$ cat config.mk
export PLATFORM = ihp-sg13g2
export DESIGN_NAME = rdata_arb_mux
export DESIGN_NICKNAME = d
export VERILOG_FILES = /design/src/rtl/rdata_arb_mux.sv
export SDC_FILE = /design/constraint.sdc
export NUM_CORES = 1
export LEC_CHECK = 0
export BUFFER_PORTS_ARGS = -buffer_cell sg13g2_buf_2
export CORE_AREA = 17 17 137 140
export CTS_CLUSTER_DIAMETER = 150
export CTS_CLUSTER_SIZE = 7
export DETAILED_ROUTE_END_ITERATION = 8
export DIE_AREA = 0 0 154 157
export PLACE_DENSITY = 0.79
export SLEW_MARGIN = 20
export SYNTH_ARGS = -nofsm -noshare
export SYNTH_HDL_FRONTEND = slang
export SYNTH_SLANG_ARGS = --single-unit
$ cat constraint.sdc
create_clock -name aclk -period 1.7 [get_ports aclk]
set_input_delay 0.255 -clock aclk [delete_from_list [all_inputs] [get_ports aclk]]
set_output_delay 0.255 -clock aclk [all_outputs]
set_load 0.03 [all_outputs]
$ cat src/rtl/rdata_arb_mux.sv
// rdata_arb_mux: AXI read-data multiplexer for one master port.
// Routes R beats from NUM_S slaves whose RID master-select field matches
// 'sel'. Arbitration is round-robin and the grant is held for a whole burst,
// so the beats of different bursts are never interleaved. An optional output
// register stage can be placed between the arbiter and the master.
`timescale 1ns/1ps

module rdata_arb_mux #(
  parameter int NUM_S   = 4,
  parameter int ID_W    = 4,
  parameter int DATA_W  = 32,
  parameter int SEL_W   = 2,
  parameter int OUT_REG = 1
) (
  input  logic                     aclk,
  input  logic                     areset,
  input  logic [SEL_W-1:0]         sel,
  input  logic [NUM_S*ID_W-1:0]    rid_s,
  input  logic [NUM_S*DATA_W-1:0]  rdata_s,
  input  logic [NUM_S-1:0]         rlast_s,
  input  logic [NUM_S*2-1:0]       rresp_s,
  input  logic [NUM_S-1:0]         rvalid_s,
  output logic [NUM_S-1:0]         rready_s,
  output logic [ID_W-1:0]          rid_m,
  output logic [DATA_W-1:0]        rdata_m,
  output logic                     rlast_m,
  output logic [1:0]               rresp_m,
  output logic                     rvalid_m,
  input  logic                     rready_m,
  output logic [NUM_S-1:0]         grant,
  output logic                     burst_active
);

  localparam int IDX_W = (NUM_S > 1) ? $clog2(NUM_S) : 1;

  typedef enum logic {
    ST_IDLE,
    ST_LOCK
  } state_t;

  state_t           state_q, state_d;
  logic [IDX_W-1:0] rr_ptr_q, rr_ptr_d;
  logic [IDX_W-1:0] gnt_idx_q, gnt_idx_d;

  logic [NUM_S-1:0] req;
  logic             hi_found, lo_found, pick_found;
  logic [IDX_W-1:0] hi_idx, lo_idx, pick_idx;

  logic             cur_active;
  logic [IDX_W-1:0] cur_idx;
  logic             cur_valid;
  logic             cur_last;
  logic [ID_W-1:0]  cur_rid;
  logic [DATA_W-1:0] cur_data;
  logic [1:0]       cur_resp;
  logic [NUM_S-1:0] sel_mask;

  logic             slave_ready;
  logic             handshake;

  // Index of the slave after idx, wrapping from the last slave back to 0.
  function automatic logic [IDX_W-1:0] next_idx(input logic [IDX_W-1:0] idx);
    if (idx == IDX_W'(NUM_S - 1)) begin
      return '0;
    end
    return idx + IDX_W'(1);
  endfunction

  // A slave requests only when it is valid and its RID targets this master.
  always_comb begin
    req = '0;
    for (int i = 0; i < NUM_S; i++) begin
      req[i] = rvalid_s[i] && (rid_s[i*ID_W + ID_W - 1 -: SEL_W] == sel);
    end
  end

  // Round-robin pick: lowest requester at or above rr_ptr, else lowest overall.
  always_comb begin
    hi_found = 1'b0;
    hi_idx   = '0;
    lo_found = 1'b0;
    lo_idx   = '0;
    for (int i = NUM_S - 1; i >= 0; i--) begin
      if (req[i]) begin
        lo_found = 1'b1;
        lo_idx   = IDX_W'(i);
        if (IDX_W'(i) >= rr_ptr_q) begin
          hi_found = 1'b1;
          hi_idx   = IDX_W'(i);
        end
      end
    end
    pick_found = lo_found;
    pick_idx   = hi_found ? hi_idx : lo_idx;
  end

  // The routed slave is the frozen grant while locked, else the fresh pick.
  always_comb begin
    if (state_q == ST_LOCK) begin
      cur_active = 1'b1;
      cur_idx    = gnt_idx_q;
    end else begin
      cur_active = pick_found;
      cur_idx    = pick_idx;
    end
    cur_valid = 1'b0;
    cur_last  = 1'b0;
    cur_rid   = '0;
    cur_data  = '0;
    cur_resp  = '0;
    sel_mask  = '0;
    for (int i = 0; i < NUM_S; i++) begin
      if (cur_active && (cur_idx == IDX_W'(i))) begin
        sel_mask[i] = 1'b1;
        cur_valid   = rvalid_s[i];
        cur_last    = rlast_s[i];
        cur_rid     = rid_s[i*ID_W +: ID_W];
        cur_data    = rdata_s[i*DATA_W +: DATA_W];
        cur_resp    = rresp_s[i*2 +: 2];
      end
    end
    handshake = cur_valid && slave_ready && !areset;
  end

  assign grant        = areset ? '0 : sel_mask;
  assign rready_s     = areset ? '0 : (sel_mask & {NUM_S{slave_ready}});
  assign burst_active = (state_q == ST_LOCK);

  // Arbiter next state: lock on a non-last first beat, release on the last beat.
  always_comb begin
    state_d   = state_q;
    rr_ptr_d  = rr_ptr_q;
    gnt_idx_d = gnt_idx_q;
    case (state_q)
      ST_IDLE: begin
        if (handshake) begin
          if (cur_last) begin
            rr_ptr_d = next_idx(cur_idx);
          end else begin
            state_d   = ST_LOCK;
            gnt_idx_d = cur_idx;
          end
        end
      end
      ST_LOCK: begin
        if (handshake && cur_last) begin
          state_d   = ST_IDLE;
          rr_ptr_d  = next_idx(gnt_idx_q);
          gnt_idx_d = '0;
        end
      end
      default: begin
        state_d   = ST_IDLE;
        gnt_idx_d = '0;
      end
    endcase
  end

  // Arbiter state register; reset aborts any burst and restarts from slave 0.
  always_ff @(posedge aclk or posedge areset) begin
    if (areset) begin
      state_q   <= ST_IDLE;
      rr_ptr_q  <= '0;
      gnt_idx_q <= '0;
    end else begin
      state_q   <= state_d;
      rr_ptr_q  <= rr_ptr_d;
      gnt_idx_q <= gnt_idx_d;
    end
  end

  generate
    if (OUT_REG != 0) begin : g_reg
      logic              out_valid_q;
      logic [ID_W-1:0]   out_rid_q;
      logic [DATA_W-1:0] out_data_q;
      logic              out_last_q;
      logic [1:0]        out_resp_q;

      // The slot can take a new beat when empty or when it drains this cycle.
      assign slave_ready = !out_valid_q || rready_m;

      // One-entry skid: capture on slave handshake, hold until master accepts.
      always_ff @(posedge aclk or posedge areset) begin
        if (areset) begin
          out_valid_q <= 1'b0;
          out_rid_q   <= '0;
          out_data_q  <= '0;
          out_last_q  <= 1'b0;
          out_resp_q  <= '0;
        end else if (handshake) begin
          out_valid_q <= 1'b1;
          out_rid_q   <= cur_rid;
          out_data_q  <= cur_data;
          out_last_q  <= cur_last;
          out_resp_q  <= cur_resp;
        end else if (rready_m) begin
          out_valid_q <= 1'b0;
        end
      end

      assign rvalid_m = out_valid_q;
      assign rid_m    = out_rid_q;
      assign rdata_m  = out_data_q;
      assign rlast_m  = out_last_q;
      assign rresp_m  = out_resp_q;
    end else begin : g_comb
      logic pass_valid;

      assign slave_ready = rready_m;
      assign pass_valid  = cur_valid && !areset;

      assign rvalid_m = pass_valid;
      assign rid_m    = pass_valid ? cur_rid  : '0;
      assign rdata_m  = pass_valid ? cur_data : '0;
      assign rlast_m  = pass_valid && cur_last;
      assign rresp_m  = pass_valid ? cur_resp : '0;
    end
  endgenerate

endmodule

==> results of run 1 <==
[layout by cell type (no fill, tap or decap)]
cell        n
buf_2     225
buf_1      89
dfrbpq_1   44
mux2_1     41
nor2b_1    40
mux4_1     37
buf_8      28
buf_4      15
inv_1      11
o21ai_1    11
buf_16      8
xnor2_1     7
nor2_2      7
nand3_1     6
a221oi_1    6
and2_1      5
nor3_1      5
nand2_2     4
nand2_1     4
and3_1      3
nor2_1      3
nor4_1      3
a21oi_1     3
xor2_1      2
nand4_1     2
a22oi_1     2
or2_1       2
nor4_2      2
nand2b_1    2
nand3b_1    2
or3_1       1
and2_2      1
and4_2      1
or4_2       1
and4_1      1
or2_2       1
or3_2       1
a21oi_2     1
nor3_2      1
dfrbpq_2    1
[final cells by class]
type	count	area share, %
Inverter	8	0.448
Sequential cell	45	22.7
Clock inverter	3	0.168
Timing Repair Buffer	356	39.1
Clock buffer	9	1.34
Multi-Input combinational cell	208	36.3
[power groups by stage]
| stage | clock network (mW) | registers (mW) | logic [mW] |
|---|---|---|---|
| after floorplan | 0 | 2.77 | 2.52 |
| after global placement | 0 | 2.38 | 4.29 |
| after detailed placement | 0 | 2.40 | 4.38 |
| after CTS | 0.448 | 2.39 | 4.64 |
| after global routing | 0.497 | 2.43 | 5.26 |
| final | 0.439 | 2.39 | 4.98 |
[sequential cells by signal, summed over array words and instances, names as in the netlist]
| name | flops |
|---|---|
| rlast_m | 1 |
| rr_ptr_q | 2 |
| gnt_idx_q | 2 |
| rvalid_m | 1 |
| rdata_m | 32 |
| rid_m | 4 |
| burst_active | 1 |
| rresp_m | 2 |
[cells in the mapped netlist, types with 5 or more instances]
cell type	count
xnor2_1	7
buf_2	6
nor2_1	10
a221oi_1	6
nand2_1	7
mux2_1	41
inv_1	8
mux4_1	37
and2_1	6
nand3_1	6
nor3_1	6
buf_4	10
o21ai_1	11
dfrbpq_1	45
buf_8	5
buf_1	8
nor2b_1	40
[worst min-delay path: stages]
cell and delay (ns):
buf_2 0.05, nor2b_1 0.04, or2_1 0.10
[stage by stage]
step / power [mW] / setup WS [ns] / instances / cell area [um^2] / hold WS [ns]
2_1_floorplan: 5.30 / -0.0226 / 290 / 6090 / 0.312
3_3_place_gp: 6.67 / -0.195 / 575 / 8770 / 0.301
3_5_place_dp: 6.77 / -0.305 / 575 / 8770 / 0.310
4_1_cts: 7.48 / -0.0135 / 620 / 9380 / 0.235
5_1_grt: 8.19 / -0.267 / 629 / 9720 / 0.221
6_report: 7.80 / -0.201 / 629 / 9720 / 0.247
[path summary, 6_finish.rpt]
path	startpoint	end	slack, ns
min in group asynchronous	areset	rdata_m[17]	0.46
worst max register to register	rr_ptr_q[1]	rr_ptr_q[1]	-0.12
worst max-delay path	rid_s[14]	grant[3]	-0.20
max in group asynchronous	areset	rvalid_m	0.83
worst min-delay path	rready_m	rvalid_m	0.25
worst min register to register	rdata_m[26]	rdata_m[26]	0.32
[logic make-up after synthesis]
| logic type | share of synthesized area (%) |
|---|---|
| AOI/OAI and AO/OA | 4.02 |
| xor gates and xnor gates | 2.15 |
| buffers and inverters | 6.89 |
| DFF | 36.2 |
| muxes | 35.4 |
| and+or+nand+nor | 15.3 |
[layer usage]
metal   up-vias  global-route usage [%]  share of wire [%]
Metal1     1838                       -                  -
Metal2     1701                    29.6                 55
Metal3      187                    14.3                 37
Metal4        0                   0.891                7.9
Metal5        -                       0                  0
[what timing repair did]
item,in CTS,in global routing
gates cloned,0,0
resized for setup,33,31
endpoints found under the setup margin,32,53
pin swaps,26,22
setup buffers,38,12
==> metrics.csv, run 1 <==
metric,value,unit
numCtsBuffers,9,
finClkSkew,0.00559,ns
tapCellCount,0,
clock.fmax,526,MHz
critPathLaunchType,input port,
die_h,157,um
cts-root-buf,buf_4,
timing.final.ws_setup,-0.201,ns
syn_nets,455,
drv_slew,0,
intPower,5.28,mW
path_depth,11,
grt_max_degree,9,
drv_fanout,0,
cts_hold_buf,0,
final-hold-violation-count,0,
critPathKind,input port to output pin,
drt_iter0_drc,234,
antenna_found_initial,0,
cap_violations,0,
ir_drop,9850,uV
path_delay_family,buffers and inverters,
wl_metal2,11000,um
routed-wl-metal3,7510,um
p_sw_share,32.3,%
io_buffers,213,
comb_power_share,63.8,%
clock_latency,0.23,ns
synth_area_leaders,"dfrbpq_1, mux4_1, mux2_1, nor2b_1, buf_4",
ys_ff_latch,45,
grt-ovfl-total,0,
power_frac_seq,30.6,%
hold_path_class,input port to register,
routed_wl,20100,um
first_pass_iters,4,
switching_power,2.52,mW
avgSynthCellArea,21.0,um^2
period_needed,1.90,ns
tightest_slew,0.221,ns
setup_viol,53,
viasPerCell,5.92,
tritoncts,built,
ys_seq_area_share,36.2,%
multi_input_area,3520,um^2
hpwl,16000,um
final.period_utilization,112,%
synth_top_area_cell,dfrbpq_1,
p_leak,389,nW
tns,-6.45,ns
grt_pass1_vias,3761,
area_growth_syn_to_layout,59.7,%
design.portCount,214,
layout-drive-gt1-share,47.2,%
start_util,42.1,%
rows,32,
postRouteAntennaNets,0,
core,14500,um^2
power_density,803,nW/um^2
dieArea,24200,um^2
h-tree-depth,3,
wl_metal4,1590,um
yosys_most_used_dff,dfrbpq_1,
rsz0062_at_grt,true,
critical_path_arrival,1.65,ns
status,"complete, but fails checks",
path_max_fanout,6,
crit_buf_inv,5,
netlist_area,6090,um^2
clk_path_buf_depth,2,
power_frac_clock,5.6,%
drc_errors,0,
path_clk_slew,0.05,ns
violations,negative setup slack,
cts.sinks,45,
nets,793,
final_util,67.2,%
synth.distinct_cells,34,
cpMaxStageDelayCell,a221oi_1,
r2r_cells,14,
hold_depth,3,
path_cells,"buf_2, xnor2_1, nand3_1, buf_1, a221oi_1, or2_2, nand2_2, buf_8, buf_1, nor3_1, buf_2",
place_congestion,0.559,
required,1.44,ns
seqCellArea,2210,um^2
grt_pass1_wl,28200,um
relSlewSlack,91.2,%
slowest_delay,0.20,ns
critPathCaptureType,output pin,
synth_warnings,1,
synthDominantCellAreaShare,36.2,%
postSynthCellCount,290,
grt_use_total,10.7,%
n_antenna_cell,0,
vias,3726,
fillers,695,
wl_per_cell,32.0,um
die_w,154,um
No activity file was read; power rests on OpenSTA's default activity.
==> run 2: changes to the inputs <==
==> config.mk (replaced) <==
export PLATFORM = ihp-sg13g2
export DESIGN_NAME = rdata_arb_mux
export DESIGN_NICKNAME = d
export VERILOG_FILES = /design/src/rtl/rdata_arb_mux.sv
export SDC_FILE = /design/constraint.sdc
export NUM_CORES = 1
export LEC_CHECK = 0
export CORE_AREA = 17 17 124 127
export CTS_CLUSTER_DIAMETER = 150
export CTS_CLUSTER_SIZE = 7
export DETAILED_ROUTE_END_ITERATION = 8
export DIE_AREA = 0 0 141 144
export DONT_BUFFER_PORTS = 1
export PLACE_DENSITY = 0.73
export SLEW_MARGIN = 20
export SYNTH_ARGS = -nofsm -noshare
export SYNTH_HDL_FRONTEND = slang
export SYNTH_SLANG_ARGS = --single-unit
==> run 2 against run 1 <==
Effect of this change: the flow still finishes with violations (negative setup slack); clock skew grew 0.0011 ns; setup slack gained 0.12 ns; count of clock-buffer cells in the layout unchanged; register-to-register slack better by 0.13 ns; sequential share of layout area grew 7.3 points; critical path type is now register to output pin; highest routed layer unchanged.
==> metrics.csv, run 2 (synthesis results as in run 1) <==
metric,value,unit
status,"complete, but fails checks",
violations,negative setup slack,
wl_per_cell,43.3,um
clk_path_buf_depth,2,
drt_iter0_drc,194,
drv_fanout,0,
r2r_slack,0.01,ns
rsz0062_at_grt,true,
timing.final.ws_setup,-0.0798,ns
final-hold-violation-count,0,
viasPerCell,7.21,
n_antenna_cell,0,
dieArea,20300,um^2
relSlewSlack,90.5,%
final.period_utilization,105,%
critPathKind,register to output pin,
fillers,551,
routed_wl,16500,um
power_density,959,nW/um^2
path_cells,"nor4_1, a21oi_2, and4_1, buf_1, nor2_2, buf_8, nand3b_1, nor2_2, buf_8",
tightest_slew,0.239,ns
first_pass_iters,4,
grt_pass1_vias,2729,
layout-drive-gt1-share,21.7,%
clock_latency,0.23,ns
antenna_found_initial,0,
grt_max_degree,9,
grt-ovfl-total,0,
finClkSkew,0.00668,ns
clock.fmax,562,MHz
hold_depth,2,
postRouteAntennaNets,0,
hold_path_class,input port to register,
timing.rr.end,rr_ptr_q[0],
layout_common_cells,"buf_1, dfrbpq_1, mux2_1",
cts_hold_buf,0,
critPathCaptureType,output pin,
ir_drop,7200,uV
r2r_cells,8,
grt_use_total,10.2,%
critPathLaunchType,register,
core,11300,um^2
nets,546,
mostFrequentLayoutCell,buf_1,
vias,2754,
seqCellArea,2210,um^2
rows,28,
placed_area,6760,um^2
path_clk_slew,0.05,ns
hpwl,13200,um
start_util,54.0,%
period_needed,1.78,ns
design.portCount,214,
path_max_fanout,5,
critical_path_arrival,1.52,ns
min_from,rready_m,
h-tree-depth,3,
whs_endpoint,rvalid_m,
area_growth_syn_to_layout,20.8,%
final_cell_area,7350,um^2
tapCellCount,0,
path_delay_family,simple AND/OR/NAND/NOR gates,
grt_pass1_wl,22500,um
die_w,141,um
setup_viol,4,
slowest_delay,0.25,ns
tns,-0.232,ns
largest_reg_flops,32,
crit_buf_inv,3,
io_buffers,0,
numCtsBuffers,9,
tritoncts,built,
r2r-start,rr_ptr_q[1],
drc_errors,0,
cpMaxStageDelayCell,nor4_1,
multi_input_area,3550,um^2
final_util,65.2,%
die_h,144,um
drv_slew,0,
cts.sinks,45,
cts-root-buf,buf_4,
cap_violations,0,
place_congestion,0.565,
required,1.44,ns
p_leak,302,nW
==> run 2: layout make-up <==
class | instances | share of cell area, %
clock buffer | 9 | 1.78
clock inverter | 3 | 0.222
inverter | 8 | 0.592
multi-input combinational | 208 | 48.3
sequential | 45 | 30.0
timing repair buffer | 109 | 19.1
==> run 2: power by group <==
| part | internal, mW | switching, mW |
|---|---|---|
| Clock | 0.200 | 0.241 |
| Sequential | 2.19 | 0.715 |
| Combinational | 2.37 | 1.34 |
==> run 2: worst max-delay path by stage <==
stage | cells after the start | start | end | slack, ns
detailed placement | 11 | sel[0] | burst_active | -0.16
global placement | 11 | sel[0] | burst_active | -0.09
finish | 9 | rr_ptr_q[0] | grant[0] | -0.08
global route | 8 | rr_ptr_q[1] | grant[0] | -0.23
CTS | 10 | rr_ptr_q[1] | rready_s[0] | -0.002
floorplan | 10 | sel[0] | grant[1] | -0.02
==> run 2: through the flow <==
stage | total power [mW] | hold WS [ns] | std cells | setup slack, ns
2_1_floorplan | 5.30 | 0.312 | 290 | -0.0226
3_3_place_gp | 6.24 | 0.338 | 341 | -0.0915
3_5_place_dp | 6.29 | 0.346 | 341 | -0.158
4_1_cts | 6.81 | 0.186 | 365 | -0.00191
5_1_grt | 7.39 | 0.183 | 382 | -0.232
6_report | 7.05 | 0.195 | 382 | -0.0798
==> run 2: worst register-to-register path: stages (launching register included) <==
cell and delay [ns]:
dfrbpq_2 0.25, nand4_1 0.15, a221oi_1 0.22, or4_2 0.16, buf_1 0.09, a221oi_1 0.10, or3_2 0.23, o21ai_1 0.18
mux2_1 0.20
==> run 2: layer usage <==
layer / GRT usage, % / part of all wire (%) / routed length (um) / vias up
Metal5: 0 / 0 / 0 / -
Metal2: 27.7 / 57 / 9420 / 1321
Metal1: - / - / - / 1334
Metal3: 14.4 / 39 / 6370 / 99
Metal4: 0.0883 / 4.5 / 747 / 0
==> run 2: timing repair <==
action                                  CTS  global route
gates resized for setup                   9            28
endpoints found under the setup margin    9            51
setup buffers                            14            22
pin swaps                                10            12
==> run 3: changes to the inputs <==
--- a/config.mk
+++ b/config.mk
@@ -11,7 +11,7 @@
 export DETAILED_ROUTE_END_ITERATION = 8
 export DIE_AREA = 0 0 141 144
 export DONT_BUFFER_PORTS = 1
-export PLACE_DENSITY = 0.73
+export PLACE_DENSITY = 0.82
 export SLEW_MARGIN = 20
 export SYNTH_ARGS = -nofsm -noshare
 export SYNTH_HDL_FRONTEND = slang
==> run 3 against run 2 <==
Effect of this change: the flow still finishes with violations (negative setup slack); setup slack gained 0.031 ns; sequential cell count unchanged; sequential share of layout area rose by 0.089 points; via count up 1.2%; global-route usage grew 0.44 points; count of clock-buffer cells in the layout unchanged; sequential power hardly changed; clock skew rose by 0.0017 ns; power increased by 0.86%.
==> metrics.csv, run 3 (synthesis results as in run 1) <==
metric,value,unit
n_antenna_cell,0,
final.period_utilization,103,%
tightest_slew,0.240,ns
vias,2786,
grt_pass1_vias,2756,
postRouteAntennaNets,0,
p_leak,313,nW
place_congestion,0.581,
die_w,141,um
drv_fanout,0,
layout_common_cells,"buf_1, dfrbpq_1, mux2_1",
timing.rr.end,rdata_m[22],
mostFrequentLayoutCell,buf_1,
violations,negative setup slack,
routed_wl,16800,um
hold_depth,2,
drc_errors,0,
fillers,502,
start_util,54.0,%
clock.fmax,572,MHz
final_util,65.0,%
ir_drop,7790,uV
required,1.81,ns
final_cell_area,7330,um^2
io_buffers,0,
cap_violations,0,
relSlewSlack,90.4,%
viasPerCell,7.33,
power_density,970,nW/um^2
critical_path_arrival,1.86,ns
nets,544,
hold_path_class,input port to register,
placed_area,6690,um^2
critPathKind,input port to register,
antenna_found_initial,0,
critPathLaunchType,input port,
wl_per_cell,44.2,um
tapCellCount,0,
core,11300,um^2
timing.hold.ws,0.190,ns
dieArea,20300,um^2
cts.sinks,45,
area_growth_syn_to_layout,20.4,%
cts-root-buf,buf_4,
path_max_fanout,8,
first_pass_iters,5,
grt_max_degree,9,
rsz0062_at_grt,true,
finClkSkew,0.00835,ns
timing.final.ws_setup,-0.0491,ns
h-tree-depth,3,
grt_use_total,10.6,%
layout-drive-gt1-share,21.8,%
numCtsBuffers,9,
grt_pass1_wl,23400,um
tritoncts,built,
r2r-start,rr_ptr_q[1],
rows,28,
drv_slew,0,
path_clk_slew,0.05,ns
min_from,rready_m,
setup_viol,38,
die_h,144,um
grt-ovfl-total,0,
hpwl,13500,um
r2r_slack,-0.04,ns
design.portCount,214,
critPathCaptureType,register,
whs_endpoint,rvalid_m,
final-hold-violation-count,0,
drt_iter0_drc,182,
status,"complete, but fails checks",
r2r_cells,10,
clock_latency,0.23,ns
clk_path_buf_depth,2,
period_needed,1.75,ns
largest_reg_flops,32,
[run 3: power by group]
group / switching [mW] / internal, mW
registers: 0.725 / 2.19
clock network: 0.234 / 0.200
logic: 1.38 / 2.39
[run 3: worst max-delay path by stage]
stage | start | end | depth (start not counted)
finish | rid_s[14] | rdata_m[22] | 11
global route | sel[0] | rready_s[3] | 11
CTS | rr_ptr_q[1] | rready_s[0] | 8
detailed placement | sel[0] | rdata_m[30] | 9
global placement | sel[0] | rdata_m[30] | 9
floorplan | sel[0] | grant[1] | 10
[run 3: worst max-delay path, cell delays in order]
cell      delay (ns)
xnor2_1         0.10
nand3_1         0.19
buf_1           0.13
nand3_1         0.07
and4_1          0.19
buf_1           0.11
o21ai_1         0.08
a221oi_1        0.25
buf_2           0.17
buf_4           0.14
mux2_1          0.17
[run 3: layout make-up]
class	instances	area [um^2]	share of cell area [%]
multi-input cells	208	3540	48.4
flip-flops and latches	45	2210	30.1
repair buffers	107	1380	18.8
clock buffers	9	131	1.78
inverters	8	49.0	0.668
clock inverters	3	16.3	0.223
[run 3: metrics by stage]
stage | worst slack, ns | cells | total power [mW] | TNS [ns]
floorplan | -0.0226 | 290 | 5.30 | -0.0510
global placement | -0.0942 | 337 | 6.17 | -3.17
detailed placement | -0.214 | 337 | 6.26 | -7.45
CTS | -0.0134 | 372 | 6.88 | -0.0277
global route | -0.151 | 380 | 7.44 | -5.73
finish | -0.0491 | 380 | 7.11 | -1.28
[run 3: routing by layer]
metal   vias to the layer above  track usage (%)  routed length, um
Metal1                     1338                -                  -
Metal2                     1309             28.7               9250
Metal3                      137             15.0               6660
Metal4                        2            0.177                872
Metal5                        -                0                  1
[run 3: what timing repair did]
action / CTS / global route
hold buffers: 0 / 0
setup endpoints to repair: 41 / 53
setup buffers: 23 / 8
pin swaps: 15 / 21
gates resized for setup: 13 / 28
endpoints found under the hold margin: 0 / 0
